File: src/rtl/rr_mux_arbiter_pkg.sv
// Shared parameters and types for the round-robin mux arbiter.
package rr_mux_pkg;
    localparam int NR_REQ   = 4;
    localparam int DATA_LEN = 2;
    localparam int SEL_LEN  = $clog2(NR_REQ);

    typedef logic [SEL_LEN-1:0]  sel_t;
    typedef logic [DATA_LEN-1:0] data_t;
    typedef enum logic {IDLE, FULL} state_t;
endpackage

File: src/rtl/rr_mux_arbiter_if.sv
// Requester-side and consumer-side handshake bundle of the arbiter.
interface rr_mux_arbiter_if;
    import rr_mux_pkg::*;

    logic [NR_REQ-1:0] req_valid;
    data_t             req_data [NR_REQ-1:0];
    logic [NR_REQ-1:0] req_ready;
    logic              out_valid;
    logic              out_ready;
    data_t             out_data;
    sel_t              out_sel;

    // Environment side: drives requests and consumer back-pressure.
    modport master (
        output req_valid, req_data, out_ready,
        input  req_ready, out_valid, out_data, out_sel
    );

    // Arbiter side.
    modport slave (
        input  req_valid, req_data, out_ready,
        output req_ready, out_valid, out_data, out_sel
    );
endinterface

File: src/rtl/rr_mux_arbiter_mux.sv
// Generic key/value mux: returns the data paired with a matching key, else default_out.
// Each lut entry is {key, data}, entry i at bits [i*(KEY_LEN+DATA_LEN) +: KEY_LEN+DATA_LEN].
module MuxKeyWithDefault #(
    parameter int NR_KEY   = 2,
    parameter int KEY_LEN  = 1,
    parameter int DATA_LEN = 1
) (
    output logic [DATA_LEN-1:0]                  out,
    input  logic [KEY_LEN-1:0]                   key,
    input  logic [DATA_LEN-1:0]                  default_out,
    input  logic [NR_KEY*(KEY_LEN+DATA_LEN)-1:0] lut
);
    localparam int PAIR_LEN = KEY_LEN + DATA_LEN;

    // Keys are expected unique, so at most one entry matches.
    always_comb begin
        out = default_out;
        for (int i = 0; i < NR_KEY; i++) begin
            if (lut[i*PAIR_LEN+DATA_LEN +: KEY_LEN] == key)
                out = lut[i*PAIR_LEN +: DATA_LEN];
        end
    end
endmodule

File: src/rtl/rr_mux_arbiter_pick.sv
// Round-robin winner selection: rotate requests so ptr sits at bit 0,
// take the lowest set bit, then add ptr back (wraps in SEL_LEN bits).
module rr_pick
    import rr_mux_pkg::*;
(
    input  logic [NR_REQ-1:0] req_valid,
    input  sel_t              ptr,
    output logic              any,
    output sel_t              winner
);
    logic [NR_REQ-1:0] rotated;
    sel_t              offset;

    // Rotate right by ptr; sel_t arithmetic provides the modulo.
    always_comb begin
        rotated = '0;
        for (int k = 0; k < NR_REQ; k++)
            rotated[k] = req_valid[sel_t'(sel_t'(k) + ptr)];
    end

    // Lowest set bit of the rotated vector is the nearest requester after ptr.
    always_comb begin
        offset = '0;
        for (int k = NR_REQ-1; k >= 0; k--) begin
            if (rotated[k])
                offset = sel_t'(k);
        end
    end

    assign any    = |req_valid;
    assign winner = sel_t'(offset + ptr);
endmodule

File: src/rtl/rr_mux_arbiter.sv
// Round-robin arbiter sharing one registered output word between NR_REQ requesters.
//
//   state | meaning
//   IDLE  | output register empty, out_valid=0
//   FULL  | output register holds a word, out_valid=1
module rr_mux_arbiter
    import rr_mux_pkg::*;
(
    input  logic           clk,
    input  logic           rst,
    rr_mux_arbiter_if.slave bus
);
    localparam int PAIR_LEN = SEL_LEN + DATA_LEN;

    state_t                     state;
    sel_t                       ptr;
    sel_t                       winner;
    logic                       any;
    logic                       can_load;
    logic                       accept;
    data_t                      mux_out;
    logic [NR_REQ*PAIR_LEN-1:0] lut;

    rr_pick u_pick (
        .req_valid (bus.req_valid),
        .ptr       (ptr),
        .any       (any),
        .winner    (winner)
    );

    for (genvar i = 0; i < NR_REQ; i++) begin : g_lut
        assign lut[i*PAIR_LEN +: PAIR_LEN] = {sel_t'(i), bus.req_data[i]};
    end

    MuxKeyWithDefault #(
        .NR_KEY   (NR_REQ),
        .KEY_LEN  (SEL_LEN),
        .DATA_LEN (DATA_LEN)
    ) u_mux (
        .out         (mux_out),
        .key         (winner),
        .default_out ('0),
        .lut         (lut)
    );

    // A new word may enter when the register is empty or drains this cycle.
    assign can_load = !bus.out_valid || bus.out_ready;
    assign accept   = can_load && any && !rst;

    // One-hot grant to the winner, only when the word is actually taken.
    always_comb begin
        bus.req_ready = '0;
        if (accept)
            bus.req_ready[winner] = 1'b1;
    end

    // Output register, pointer and state; pointer moves only on accept.
    always_ff @(posedge clk) begin
        if (rst) begin
            state         <= IDLE;
            bus.out_valid <= 1'b0;
            bus.out_data  <= '0;
            bus.out_sel   <= '0;
            ptr           <= '0;
        end else begin
            case (state)
                IDLE: begin
                    if (accept) begin
                        state         <= FULL;
                        bus.out_valid <= 1'b1;
                        bus.out_data  <= mux_out;
                        bus.out_sel   <= winner;
                        ptr           <= sel_t'(winner + 1'b1);
                    end
                end
                FULL: begin
                    if (bus.out_ready) begin
                        if (accept) begin
                            bus.out_data <= mux_out;
                            bus.out_sel  <= winner;
                            ptr          <= sel_t'(winner + 1'b1);
                        end else begin
                            state         <= IDLE;
                            bus.out_valid <= 1'b0;
                        end
                    end
                end
                default: begin
                    state         <= IDLE;
                    bus.out_valid <= 1'b0;
                end
            endcase
        end
    end
endmodule

File: src/flat_wrapper.sv
// flat-port wrapper written by rule: the top's interface ports become plain ports
module rr_mux_arbiter_flat import rr_mux_pkg::*;
  (clk, rst, bus_req_valid, bus_req_data, bus_out_ready, bus_req_ready, bus_out_valid, bus_out_data, bus_out_sel);
  rr_mux_arbiter_if bus_i ();
  input  logic clk;
  input  logic rst;
  input wire logic [$bits(bus_i.req_valid)-1:0] bus_req_valid;
  input wire logic [$bits(bus_i.req_data)-1:0] bus_req_data;
  input wire logic [$bits(bus_i.out_ready)-1:0] bus_out_ready;
  output wire logic [$bits(bus_i.req_ready)-1:0] bus_req_ready;
  output wire logic [$bits(bus_i.out_valid)-1:0] bus_out_valid;
  output wire logic [$bits(bus_i.out_data)-1:0] bus_out_data;
  output wire logic [$bits(bus_i.out_sel)-1:0] bus_out_sel;
  assign bus_i.req_valid = bus_req_valid;
  assign bus_i.req_data = {>>{bus_req_data}};
  assign bus_i.out_ready = bus_out_ready;
  assign bus_req_ready = bus_i.req_ready;
  assign bus_out_valid = bus_i.out_valid;
  assign bus_out_data = bus_i.out_data;
  assign bus_out_sel = bus_i.out_sel;
  rr_mux_arbiter u_core (.clk(clk), .rst(rst), .bus(bus_i));
endmodule
File: config.mk
export PLATFORM = asap7
export DESIGN_NAME = rr_mux_arbiter_flat
export DESIGN_NICKNAME = d
export VERILOG_FILES = /design/src/rtl/rr_mux_arbiter_pkg.sv /design/src/rtl/rr_mux_arbiter_if.sv /design/src/rtl/rr_mux_arbiter_mux.sv /design/src/rtl/rr_mux_arbiter_pick.sv /design/src/rtl/rr_mux_arbiter.sv /design/src/flat_wrapper.sv
export SDC_FILE = /design/constraint.sdc
export NUM_CORES = 1
export LEC_CHECK = 0
export ABC_AREA = 1
export BUFFER_PORTS_ARGS = -buffer_cell BUFx3_ASAP7_75t_R
export CORE_MARGIN = 1
export CORE_UTILIZATION = 48
export CORNER = BC
export CTS_CLUSTER_SIZE = 24
export DETAILED_ROUTE_END_ITERATION = 12
export PLACE_DENSITY_LB_ADDON = 0.08
export SLEW_MARGIN = 20
export SYNTH_ARGS = -nofsm -noshare
export SYNTH_HDL_FRONTEND = slang
export SYNTH_SLANG_ARGS = --single-unit
File: constraint.sdc
# times in ps, capacitances in fF
create_clock -name clk -period 420 [get_ports clk]
set_clock_uncertainty 10 [all_clocks]
set_input_delay 126 -clock clk [delete_from_list [all_inputs] [get_ports clk]]
set_output_delay 126 -clock clk [all_outputs]
set_load 1 [all_outputs]
# --- Word-level counts from Yosys, hierarchy flattened ---
# Index checks and enable logic that the tools add are counted.
totals:
  ff_bits: 8
  latch_bits: 0
  mem_bits_rw: 0
  mem_bits_ro: 0
  inputBits: 15
  output_inout_bits: 9
  word_cells: 67
  n_memories: 0
op_classes:
  n_addsub: 5
  n_mul: 0
  div_mod_pow: 0
  magnitude_cmp: 6
  eq_ne: 6
  shift: 0
  mux: 35
  bitwise: 1
  n_reduce_logical: 9
ops:
  columns: ["cell", "count"]
  rows:
  - ["$mux W2", 14]
  - ["$lt A2 B3 Y1 const B", 5]
  - ["$pmux W2 S2", 3]
  - ["$mux W1", 10]
  - ["$bmux W1 S2", 4]
  - ["$add A2 B2 Y2 const A", 2]
  - ["$eq A2 B2 Y1 const A", 2]
  - ["$mux W4", 1]
  - ["$ne A2 B2 Y1 const B", 2]
  - ["$pmux W1 S2", 2]
  - ["$reduce_or A4 Y1", 1]
  - ["$logic_and A1 B1 Y1", 3]
  - ["$reduce_and A3 Y1", 1]
  - ["$add A1 B2 Y2 const A", 1]
  - ["$add A2 B1 Y2 const B", 1]
  - ["$add A2 B2 Y2", 1]
  - ["$demux W1 S2", 1]
  - ["$eq A1 B2 Y1 const A", 1]
  - ["$ge A2 B1 Y1 const B", 1]
  - ["$logic_not A1 Y1", 2]
  - ["$logic_not A2 Y1", 1]
  - ["$ne A2 B1 Y1 const B", 1]
  - ["$logic_or A1 B1 Y1", 1]
  - ["$not A1 Y1", 1]

# --- Longest topological paths before layout ---
# Gate-level depths: netlist of run 1.
depth:
  word_depth: 16
  depth_mapped: 14
  ltp_nobuf: 13

# --- By module ---
# A second synthesis of run 1 with hierarchy kept.
unflattened:
  cells_unflattened: 151
  area_unflattened_um2: 18.021
by_module_without_submodules:
  columns: ["mod", "instances", "cells_each", "area_per_inst_um2", "seq_area_each_um2"]
  rows:
  - ["rr_mux_arbiter", 1, 58, 7.625, 2.333]
  - ["rr_pick", 1, 57, 6.576, 0.000]
  - ["MuxKeyWithDefault", 1, 36, 3.820, 0.000]

# --- Least setup slack after synthesis of run 1 ---
# Ideal clock, no wire load.
synth_timing:
  path_type: "input -> output"
  startpoint: "in bus_req_valid[0]"
  endpoint: "out bus_req_ready[2]"
  t_arrival_ps: 262.3
  required_ps: 284.0
  slack_ps: 21.7
  path_stages: 10
  path_buffers: 0
  cell_sequence: "NOR2x1 > NOR2x1 > NAND2x1 > NAND2x1 > NOR2x1 > NAND3x2 > NAND2x2 > NOR2x1 > OAI21x1 > NOR2x1"
synth_between:
  elab_chain_len: 12
  elab_cells_between_ends: 22
  cone_classes: "add/sub (1); order compare (2); mux (15); reduce/logical (4)"
synth_lines:
  columns: ["item", "line_no", "rtl"]
  rows:
  - ["start, declared", "flat_wrapper.sv:7", "input wire logic [$bits(bus_i.req_valid)-1:0] bus_req_valid;"]
  - ["$bmux W1 S2", "rr_mux_arbiter_pick.sv:18", "rotated[k] = req_valid[sel_t'(sel_t'(k) + ptr)];"]
  - ["$mux W1 (not written as such)", "rr_mux_arbiter_pick.sv:18", null]
  - ["$mux W2 (4 in a row)", "rr_mux_arbiter_pick.sv:25", "if (rotated[k])"]
  - ["$add A2 B2 Y2", "rr_mux_arbiter_pick.sv:31", "assign winner = sel_t'(offset + ptr);"]
  - ["$lt A2 B3 Y1 (not written as such) or $ge A2 B1 Y1 (tied branches)", "rr_mux_arbiter.sv:54", "bus.req_ready[winner] = 1'b1;"]
  - ["$logic_and A1 B1 Y1 (not written as such)", "rr_mux_arbiter.sv:54", null]
  - ["$mux W1 (not written as such)", "rr_mux_arbiter.sv:54", null]
  - ["$demux W1 S2", "rr_mux_arbiter.sv:54", null]
  - ["$mux W4 (*)", "rr_mux_arbiter.sv:53", "if (accept)"]
  - ["end, declared", "flat_wrapper.sv:10", "output wire logic [$bits(bus_i.req_ready)-1:0] bus_req_ready;"]
# Mark *: on every way between the ends. The rest lies on a longest branch, timed or not. The select of a mux whose other input is x is not followed.

# --- Worst setup path in the final report of run 1 ---
layout_timing:
  startpoint: "in bus_req_valid[2]"
  endpoint: "out bus_req_ready[2]"
# The elaborated chain is that of the path after synthesis.

==> results of run 1 <==
## state kept, by name (all words and copies together), names as in the netlist
| register | count |
|---|---|
| u_core.bus.out_valid | 1 |
| u_core.ptr | 2 |
| u_core.state | 1 |
| u_core.bus.out_sel | 2 |
| u_core.bus.out_data | 2 |
## logic make-up (layout without fill, tap and decap cells)
group           Yosys count  in the layout  share of synthesized area [%]
xor+xnor                  4              4                           4.82
compound gates           35             35                           28.4
simple gates             51             51                           37.5
flops                     8              8                           16.8
buf+inv                  25             62                           12.6
## metal layers
metal	track usage [%]	vias up	share of wire [%]
M1	-	454	-
M2	13.4	531	40
M3	12.7	39	46
M4	3.11	21	6.6
M5	1.88	0	5.9
M6	0	0	0
M7	0	-	0
## power breakdown
group | switching, mW | internal, mW | leakage (nW)
registers | 0.00776 | 0.0405 | 1.29
clock network | 0.0101 | 0.00958 | 0.130
logic | 0.163 | 0.140 | 11.1
## final timing paths
check | start | end | slack (ps) | cells past startpoint
setup / recovery | bus_req_valid[2] | bus_req_ready[2] | 3 | 12
hold / removal | u_core.bus.out_sel[1] | u_core.bus.out_sel[1] | 36 | 2
setup reg to reg | u_core.ptr[1] | u_core.bus.out_data[1] | 130 | 12
hold reg to reg | u_core.bus.out_sel[1] | u_core.bus.out_sel[1] | 36 | 2
## placed cells by master, fill, tap and decap left out, types with 2 or more instances in the layout
cell type  instances
BUFx2              3
OA21x2             3
XOR2x2             2
NOR2x1            14
BUFx12f            4
DFFHQNx1           8
NAND2x1           15
INVx1             18
AOI21x1           13
NAND2x2            7
BUFx3             33
OAI21x1           15
NOR2x2             8
AND2x2             2
AO21x1             3
INVx2              3
## worst max-delay path, delay by kind of cell
family | cells | cell delay (ps)
compound gates | 2 | 25
buf+inv | 3 | 35
simple gates | 7 | 91
## area by class of cell
| cell class | count | area (sq um) |
|---|---|---|
| flip-flops and latches | 8 | 2.33 |
| well taps | 38 | 1.11 |
| inverters | 22 | 1.11 |
| fillers | 159 | 8.41 |
| multi-input cells | 90 | 10.3 |
| clock buffers | 3 | 0.219 |
| repair buffers | 37 | 3.94 |
## timing repair
item                                    4_1_cts  5_1_grt
endpoints found under the setup margin        3        4
pin swaps                                    10       13
resized for setup                             8       13
setup buffers                                 0        1
## per-stage QoR
step	total power [mW]	cells	hold WS (ps)	utilization, %
after floorplan	0.263	123	34.1	-
after global placement	0.334	194	35.2	63.9
after detailed placement	0.336	194	36.1	63.9
after CTS	0.360	197	36.4	66.0
after global routing	0.386	198	37.5	69.3
final	0.371	198	35.8	69.3
==> impl_metrics.env, run 1 <==
export IMPL_max_freq_ghz=2.40
export IMPL_yosys_top_cells_area="DFFHQNx1 17%, OAI21x1 13%, NOR2x1 12%"
export IMPL_drt_wl_total_microns=256
export IMPL_finalSetupViolations=0
export IMPL_grt_pass1_vias=1112
export IMPL_placed_area_sq_um=17.5
export IMPL_cp_slowest_cell="AND2x4"
export IMPL_status="finished, final reports clean"
export IMPL_critPathCaptureType="output port"
export IMPL_fin_area_sq_um=19.0
export IMPL_maxSlewHeadroom_pct=74.5
export IMPL_leakage_nw=12.5
export IMPL_fp_coreArea_sq_um=27.4
export IMPL_fin_nets=177
export IMPL_htree_levels=1
export IMPL_clk_path_buf_depth=2
export IMPL_yosys_warnings=1
export IMPL_synth_top_area_share_pct=16.8
export IMPL_crit_required_ps=284
export IMPL_synth_seq_cells=8
export IMPL_root_buffer="BUFx2"
export IMPL_synthFlopType="DFFHQNx1"
export IMPL_io_buffers=23
export IMPL_m4_length_microns=17
export IMPL_area_growth_pct=36.5
export IMPL_hold_violations=0
export IMPL_clk_pin_slew_ps=11
export IMPL_path_cells="BUFx12f, NAND2x2, AOI21x1, NOR2x2, INVx2, NOR2x2, NAND3x2, NAND2x2, AND2x4, OAI21x1, NOR2x1, BUFx3"
export IMPL_die_x_microns=7.39
export IMPL_period_share_pct=99.2
export IMPL_worst_pin_slew_ps=81.7
export IMPL_cts_sinks=8
export IMPL_dr_total_vias=1045
export IMPL_hold_buffers=0
export IMPL_dp_slack_ps=-4.34
export IMPL_synth_cells=123
export IMPL_grt_setup_unrepaired="yes"
export IMPL_grt_pass1_wl_microns=425
export IMPL_wl_per_cell_microns=1.29
export IMPL_hold_class="reg2reg"
export IMPL_cts_tree="built"
export IMPL_fin_ws_ps=3.34
export IMPL_clock_latency_ps=28
export IMPL_m2Wirelength_microns=103
export IMPL_crit_fanout=5
export IMPL_fp_dieH_microns=7.39
export IMPL_slew_viol_final=0
export IMPL_peakVddDrop_v=0.00791
export IMPL_max_cap_violations=0
export IMPL_cts_buffers=3
export IMPL_yosysSeqAreaShare_pct=16.8
export IMPL_grt_max_degree=10
export IMPL_syn_area_sq_um=13.9
export IMPL_layout_min_cycle_time_ps=417
export IMPL_drt_iter0_markers=17
export IMPL_cp_start_kind="input port"
export IMPL_drive_gt1_share_pct=43.1
export IMPL_arrival_ps=281
export IMPL_drtPass1Iterations=2
export IMPL_syn_avg_cell_area_sq_um=0.113
export IMPL_remaining_drc_errors=0
export IMPL_overflow=0
export IMPL_initial_utilization_pct=50.8
export IMPL_place_gp_congestion=0.492
export IMPL_synth_cell_types=25
export IMPL_rows=19
export IMPL_diodes=0
export IMPL_synth_net_count=138
export IMPL_grt_use_total_pct=6.35
export IMPL_synthArstFlopShare_pct=0
export IMPL_m3WireLength_microns=119
export IMPL_hpwl_microns=221
export IMPL_dieArea_sq_um=54.5
export IMPL_tns_ps=0
export IMPL_detail_route_antenna_nets=0
export IMPL_viasPerCell=5.28
export IMPL_worst_setup_path_type="in2out"
export IMPL_slowest_delay_ps=19
export IMPL_ioPinCount=24
export IMPL_p_per_area_nw_per_um2=19500
export IMPL_synth_common_cells="19 x INVx1, 19 x NOR2x1, 18 x NAND2x1"
export IMPL_synth_area_leader_cell="DFFHQNx1"
Note: power is estimated with default switching activity, not from simulation.
==> run 2, diff against run 1 <==
--- a/config.mk
+++ b/config.mk
@@ -12,7 +12,7 @@
 export CORNER = BC
 export CTS_CLUSTER_SIZE = 24
 export DETAILED_ROUTE_END_ITERATION = 12
-export PLACE_DENSITY_LB_ADDON = 0.08
+export PLACE_DENSITY = 0.83
 export SLEW_MARGIN = 20
 export SYNTH_ARGS = -nofsm -noshare
 export SYNTH_HDL_FRONTEND = slang
==> run 2 against run 1 <==
  * Die area unchanged
  * Final area down 1.5%
  * Worst hold slack better by 0.59 ps
  * Global-route usage up 0.51 points
  * Cell count up 1.0%
  * Maximum frequency down 0.70%
  * Via count up 2.0%
  * Clock power down 4%
  * Sequential power about the same
  * Core utilization down 1.0 points
  * Worst setup slack worse by 2.9 ps
  * Largest cell class unchanged
==> impl_metrics.env, run 2 (same netlist as run 1, synthesis figures left out) <==
export IMPL_status="finished, final reports clean"
export IMPL_dieArea_sq_um=54.5
export IMPL_max_freq_ghz=2.38
export IMPL_top_regs="u_core.bus.out_data: 2 flops, u_core.bus.out_sel: 2 flops, u_core.ptr: 2 flops"
export IMPL_peakVddDrop_v=0.00763
export IMPL_m4_length_microns=23
export IMPL_worst_pin_slew_ps=80.9
export IMPL_m2Wirelength_microns=90
export IMPL_m3WireLength_microns=137
export IMPL_grt_max_degree=10
export IMPL_layout_min_cycle_time_ps=420
export IMPL_rows=19
export IMPL_cts_sinks=8
export IMPL_slowest_delay_ps=29
export IMPL_hold_buffers=0
export IMPL_root_buffer="BUFx2"
export IMPL_die_x_microns=7.39
export IMPL_maxSlewHeadroom_pct=74.7
export IMPL_area_growth_pct=34.6
export IMPL_final_common_cell="BUFx3"
export IMPL_worst_setup_path_type="in2out"
export IMPL_hold_violations=0
export IMPL_dp_slack_ps=-5.11
export IMPL_cp_slowest_cell="XOR2x2"
export IMPL_nFillCells=158
export IMPL_total_power_mw=0.367
export IMPL_dr_total_vias=1066
export IMPL_mostFrequentLayoutCells="35 x BUFx3, 19 x INVx1, 15 x OAI21x1, 15 x NAND2x1, 14 x NOR2x1"
export IMPL_fin_ws_ps=0.399
export IMPL_max_cap_violations=0
export IMPL_remaining_drc_errors=0
export IMPL_grt_setup_unrepaired="yes"
export IMPL_slew_viol_final=0
export IMPL_clk_path_buf_depth=2
export IMPL_fp_dieH_microns=7.39
export IMPL_clk_pin_slew_ps=11
export IMPL_place_gp_congestion=0.522
export IMPL_cp_common_cell="OAI21x1"
export IMPL_crit_fanout=3
export IMPL_wl_per_cell_microns=1.28
export IMPL_finalSetupViolations=0
export IMPL_htree_levels=1
export IMPL_path_cells="BUFx12f, NOR2x2, BUFx3, OAI21x1, NAND2x2, OAI21x1, AND2x2, XOR2x2, OAI21x1, NOR2x1, BUFx3"
export IMPL_drt_iter0_markers=8
export IMPL_fin_nets=179
export IMPL_viasPerCell=5.33
export IMPL_leakage_nw=12.2
export IMPL_cp_start_kind="input port"
export IMPL_ioPinCount=24
export IMPL_initial_utilization_pct=50.8
export IMPL_period_share_pct=99.9
export IMPL_io_buffers=23
export IMPL_critPathCaptureType="output port"
export IMPL_clock_latency_ps=27
export IMPL_grt_pass1_wl_microns=469
export IMPL_drive_gt1_share_pct=43.2
export IMPL_cts_tree="built"
export IMPL_detail_route_antenna_nets=0
export IMPL_drt_wl_total_microns=256
export IMPL_hpwl_microns=220
export IMPL_p_per_area_nw_per_um2=19600
export IMPL_crit_required_ps=284
export IMPL_cts_buffers=3
export IMPL_diodes=0
export IMPL_hold_class="reg2reg"
export IMPL_arrival_ps=284
export IMPL_grt_pass1_vias=1096
export IMPL_grt_use_total_pct=6.86
export IMPL_overflow=0
export IMPL_fp_coreArea_sq_um=27.4
export IMPL_drtPass1Iterations=2
==> run 2: cell types whose count changed in the layout (fill, tap and decap cells not counted) <==
cell / before / now
INVx1: 18 / 19
BUFx12f: 4 / 1
BUFx4f: 0 / 3
BUFx3: 33 / 35
INVx2: 3 / 2
==> run 2: cell type report <==
cell class	count	area (sq um)	share of cell area, %
multi-input combinational	90	10.3	55.0
timing repair buffer	39	3.67	19.6
sequential	8	2.33	12.5
tap	38	1.11	5.91
inverter	22	1.09	5.84
clock buffer	3	0.219	1.17
==> run 2: power by group <==
| part | internal, mW | leakage [nW] | switching [mW] |
|---|---|---|---|
| Sequential | 0.0406 | 1.29 | 0.00766 |
| Clock | 0.00956 | 0.130 | 0.00942 |
| Combinational | 0.137 | 10.7 | 0.163 |
| Total | 0.187 | 12.2 | 0.180 |
==> run 2: worst max-delay path, delay by kind of cell <==
family / cells / cell delay, ps
AND/OR/NAND/NOR: 4 / 48
buffers and inverters: 3 / 41
AO/OA/AOI/OAI: 3 / 38
XOR/XNOR: 1 / 29
==> run 2: final timing paths <==
path | start | end | slack [ps] | cells after the start
worst min-delay path | u_core.bus.out_sel[1] | u_core.bus.out_sel[1] | 36 | 2
worst max register to register | u_core.ptr[1] | u_core.bus.out_data[0] | 130 | 12
worst max-delay path | bus_req_valid[0] | bus_req_ready[0] | 0.4 | 11
worst min register to register | u_core.bus.out_sel[1] | u_core.bus.out_sel[1] | 36 | 2
==> run 2: metal layers <==
metal	vias up	part of all wire [%]	track usage, %
M1	458	-	-
M2	555	35	13.7
M3	45	54	15.2
M4	8	9.0	2.79
M5	0	1.6	1.31
M6	0	0	0
M7	-	0	0
==> run 2: per-stage QoR <==
| step | setup TNS [ps] | utilization, % | hold WS, ps | instances | instance area (sq um) |
|---|---|---|---|---|---|
| finish | 0 | 68.3 | 36.4 | 200 | 18.7 |
| global route | -20.0 | 68.3 | 38.6 | 200 | 18.7 |
| CTS | -1.66 | 68.1 | 36.1 | 200 | 18.7 |
| detailed placement | -8.75 | 63.9 | 35.9 | 194 | 17.5 |
| global placement | -5.79 | 63.9 | 35.1 | 194 | 17.5 |
| floorplan | 0 | - | 34.1 | 123 | 13.9 |
==> run 2: what timing repair did <==
action | CTS | global route
endpoints found under the hold margin | 0 | 0
setup endpoints to repair | 3 | 4
resized for setup | 13 | 1
pin swaps | 13 | 8
setup buffers | 3 | 0
==> run 3, diff against run 2 <==
--- a/config.mk
+++ b/config.mk
@@ -6,7 +6,7 @@
 export NUM_CORES = 1
 export LEC_CHECK = 0
 export ABC_AREA = 1
-export BUFFER_PORTS_ARGS = -buffer_cell BUFx3_ASAP7_75t_R
+export BUFFER_PORTS_ARGS = -buffer_cell BUFx4_ASAP7_75t_R
 export CORE_MARGIN = 1
 export CORE_UTILIZATION = 48
 export CORNER = BC
==> run 3 against run 2 <==
  * The run now ends with negative setup slack unresolved
  * Final area grew 4.8%
  * Worst setup slack lost 0.98 ps
  * Clock-buffer cell count is the same
  * Die area is the same
  * Non-clock buffer count grew 4
  * Flip-flop and latch count is the same
  * Critical path type unchanged
  * First-iteration DRC count grew 88%
  * Highest routed layer unchanged
  * Register-to-register slack lost 2 ps
  * Clock power is essentially flat
  * Sequential power is essentially flat
==> impl_metrics.env, run 3 (same netlist as run 1, synthesis figures left out) <==
export IMPL_fp_dieH_microns=7.39
export IMPL_grt_use_total_pct=7.23
export IMPL_arrival_ps=285
export IMPL_overflow=0
export IMPL_viasPerCell=5.29
export IMPL_drt_wl_total_microns=272
export IMPL_fp_coreArea_sq_um=27.4
export IMPL_drt_iter0_markers=15
export IMPL_root_buffer="BUFx2"
export IMPL_peakVddDrop_v=0.00841
export IMPL_io_buffers=23
export IMPL_fin_nets=183
export IMPL_cts_buffers=3
export IMPL_p_per_area_nw_per_um2=19800
export IMPL_clk_pin_slew_ps=11
export IMPL_leakage_nw=13.0
export IMPL_dieArea_sq_um=54.5
export IMPL_violations="negative setup slack"
export IMPL_finalCoreUtilization_pct=71.6
export IMPL_hold_class="reg2reg"
export IMPL_detail_route_antenna_nets=0
export IMPL_crit_required_ps=284
export IMPL_clk_path_buf_depth=2
export IMPL_critPathCaptureType="output port"
export IMPL_placed_area_sq_um=17.9
export IMPL_clock_latency_ps=28
export IMPL_maxSlewHeadroom_pct=74.8
export IMPL_grt_setup_unrepaired="yes"
export IMPL_fin_ws_ps=-0.579
export IMPL_mostFrequentLayoutCells="20 x BUFx3, 18 x INVx1, 15 x OAI21x1, 15 x NAND2x1, 15 x BUFx4"
export IMPL_fin_area_sq_um=19.6
export IMPL_top_regs="u_core.bus.out_data: 2 flops, u_core.bus.out_sel: 2 flops, u_core.ptr: 2 flops"
export IMPL_finalSetupViolations=1
export IMPL_dr_total_vias=1080
export IMPL_drtPass1Iterations=4
export IMPL_place_gp_congestion=0.522
export IMPL_cts_tree="built"
export IMPL_rows=19
export IMPL_final_common_cell="BUFx3"
export IMPL_wl_per_cell_microns=1.33
export IMPL_worst_pin_slew_ps=80.5
export IMPL_drive_gt1_share_pct=45.2
export IMPL_layout_min_cycle_time_ps=421
export IMPL_remaining_drc_errors=0
export IMPL_max_cap_violations=0
export IMPL_worst_setup_path_type="in2out"
export IMPL_grt_pass1_vias=1150
export IMPL_cp_start_kind="input port"
export IMPL_max_freq_ghz=2.38
export IMPL_ioPinCount=24
export IMPL_die_x_microns=7.39
export IMPL_slew_viol_final=0
export IMPL_hold_violations=0
export IMPL_cts_sinks=8
export IMPL_initial_utilization_pct=50.8
export IMPL_nFillCells=144
export IMPL_grt_max_degree=10
export IMPL_hold_buffers=0
export IMPL_dp_slack_ps=-16.3
export IMPL_hpwl_microns=226
export IMPL_status="finished, violations left"
export IMPL_htree_levels=1
export IMPL_grt_pass1_wl_microns=485
export IMPL_crit_fanout=6
export IMPL_diodes=0
export IMPL_period_share_pct=100
export IMPL_area_growth_pct=41.0
==> run 3: cell types whose count changed in the layout (fill, tap and decap cells not counted), sizes merged <==
cell,previous run,this run
BUF,42,46
==> run 3: final timing paths <==
check | end | startpoint | cells after the start | slack (ps)
worst max register to register | u_core.bus.out_data[0] | u_core.ptr[1] | 12 | 128
worst max-delay path | bus_req_ready[2] | bus_req_valid[0] | 12 | -0.6
worst min register to register | u_core.bus.out_sel[1] | u_core.bus.out_sel[1] | 2 | 37
worst min-delay path | u_core.bus.out_sel[1] | u_core.bus.out_sel[1] | 2 | 37
==> run 3: layer usage <==
metal	vias up	GRT usage, %	routed length [microns]
M4	10	2.95	22
M5	0	2.04	6
M3	40	16.0	148
M6	0	0	0
M1	467	-	-
M7	-	0	0
M2	563	13.9	95
==> run 3: worst max-delay path: stages <==
cell	delay (ps)
BUFx12f	11
NAND2x2	9
AOI21x1	12
BUFx3	17
NOR2x1	10
NAND2x2	9
NAND3x2	14
NAND2x2	17
AND2x4	19
OAI21x1	11
NOR2x1	11
BUFx4f	15
==> run 3: power by group <==
group          switching (mW)  internal (mW)
Combinational           0.167          0.154
Sequential            0.00771         0.0405
Clock                 0.00976        0.00957
==> run 3: repair_timing <==
item                       in CTS  in global routing
setup buffers                   4                  3
resized for setup              18                  5
pin swaps                      18                 16
setup endpoints to repair       4                  4
==> run 3: through the flow <==
step / setup TNS (ps) / cells / power, mW / hold slack [ps]
global route: -18.5 / 204 / 0.406 / 39.3
global placement: -44.8 / 194 / 0.334 / 35.1
floorplan: 0 / 123 / 0.263 / 34.1
CTS: 0 / 201 / 0.379 / 36.6
finish: -0.579 / 204 / 0.389 / 36.7
detailed placement: -51.1 / 194 / 0.338 / 35.6
==> run 3: area by class of cell <==
type / instances / area (sq um) / area share [%]
Clock buffer: 3 / 0.219 / 1.11
Tap cell: 38 / 1.11 / 5.64
Sequential cell: 8 / 2.33 / 11.9
Multi-Input combinational cell: 90 / 10.3 / 52.5
Timing Repair Buffer: 43 / 4.56 / 23.2
Inverter: 22 / 1.11 / 5.64
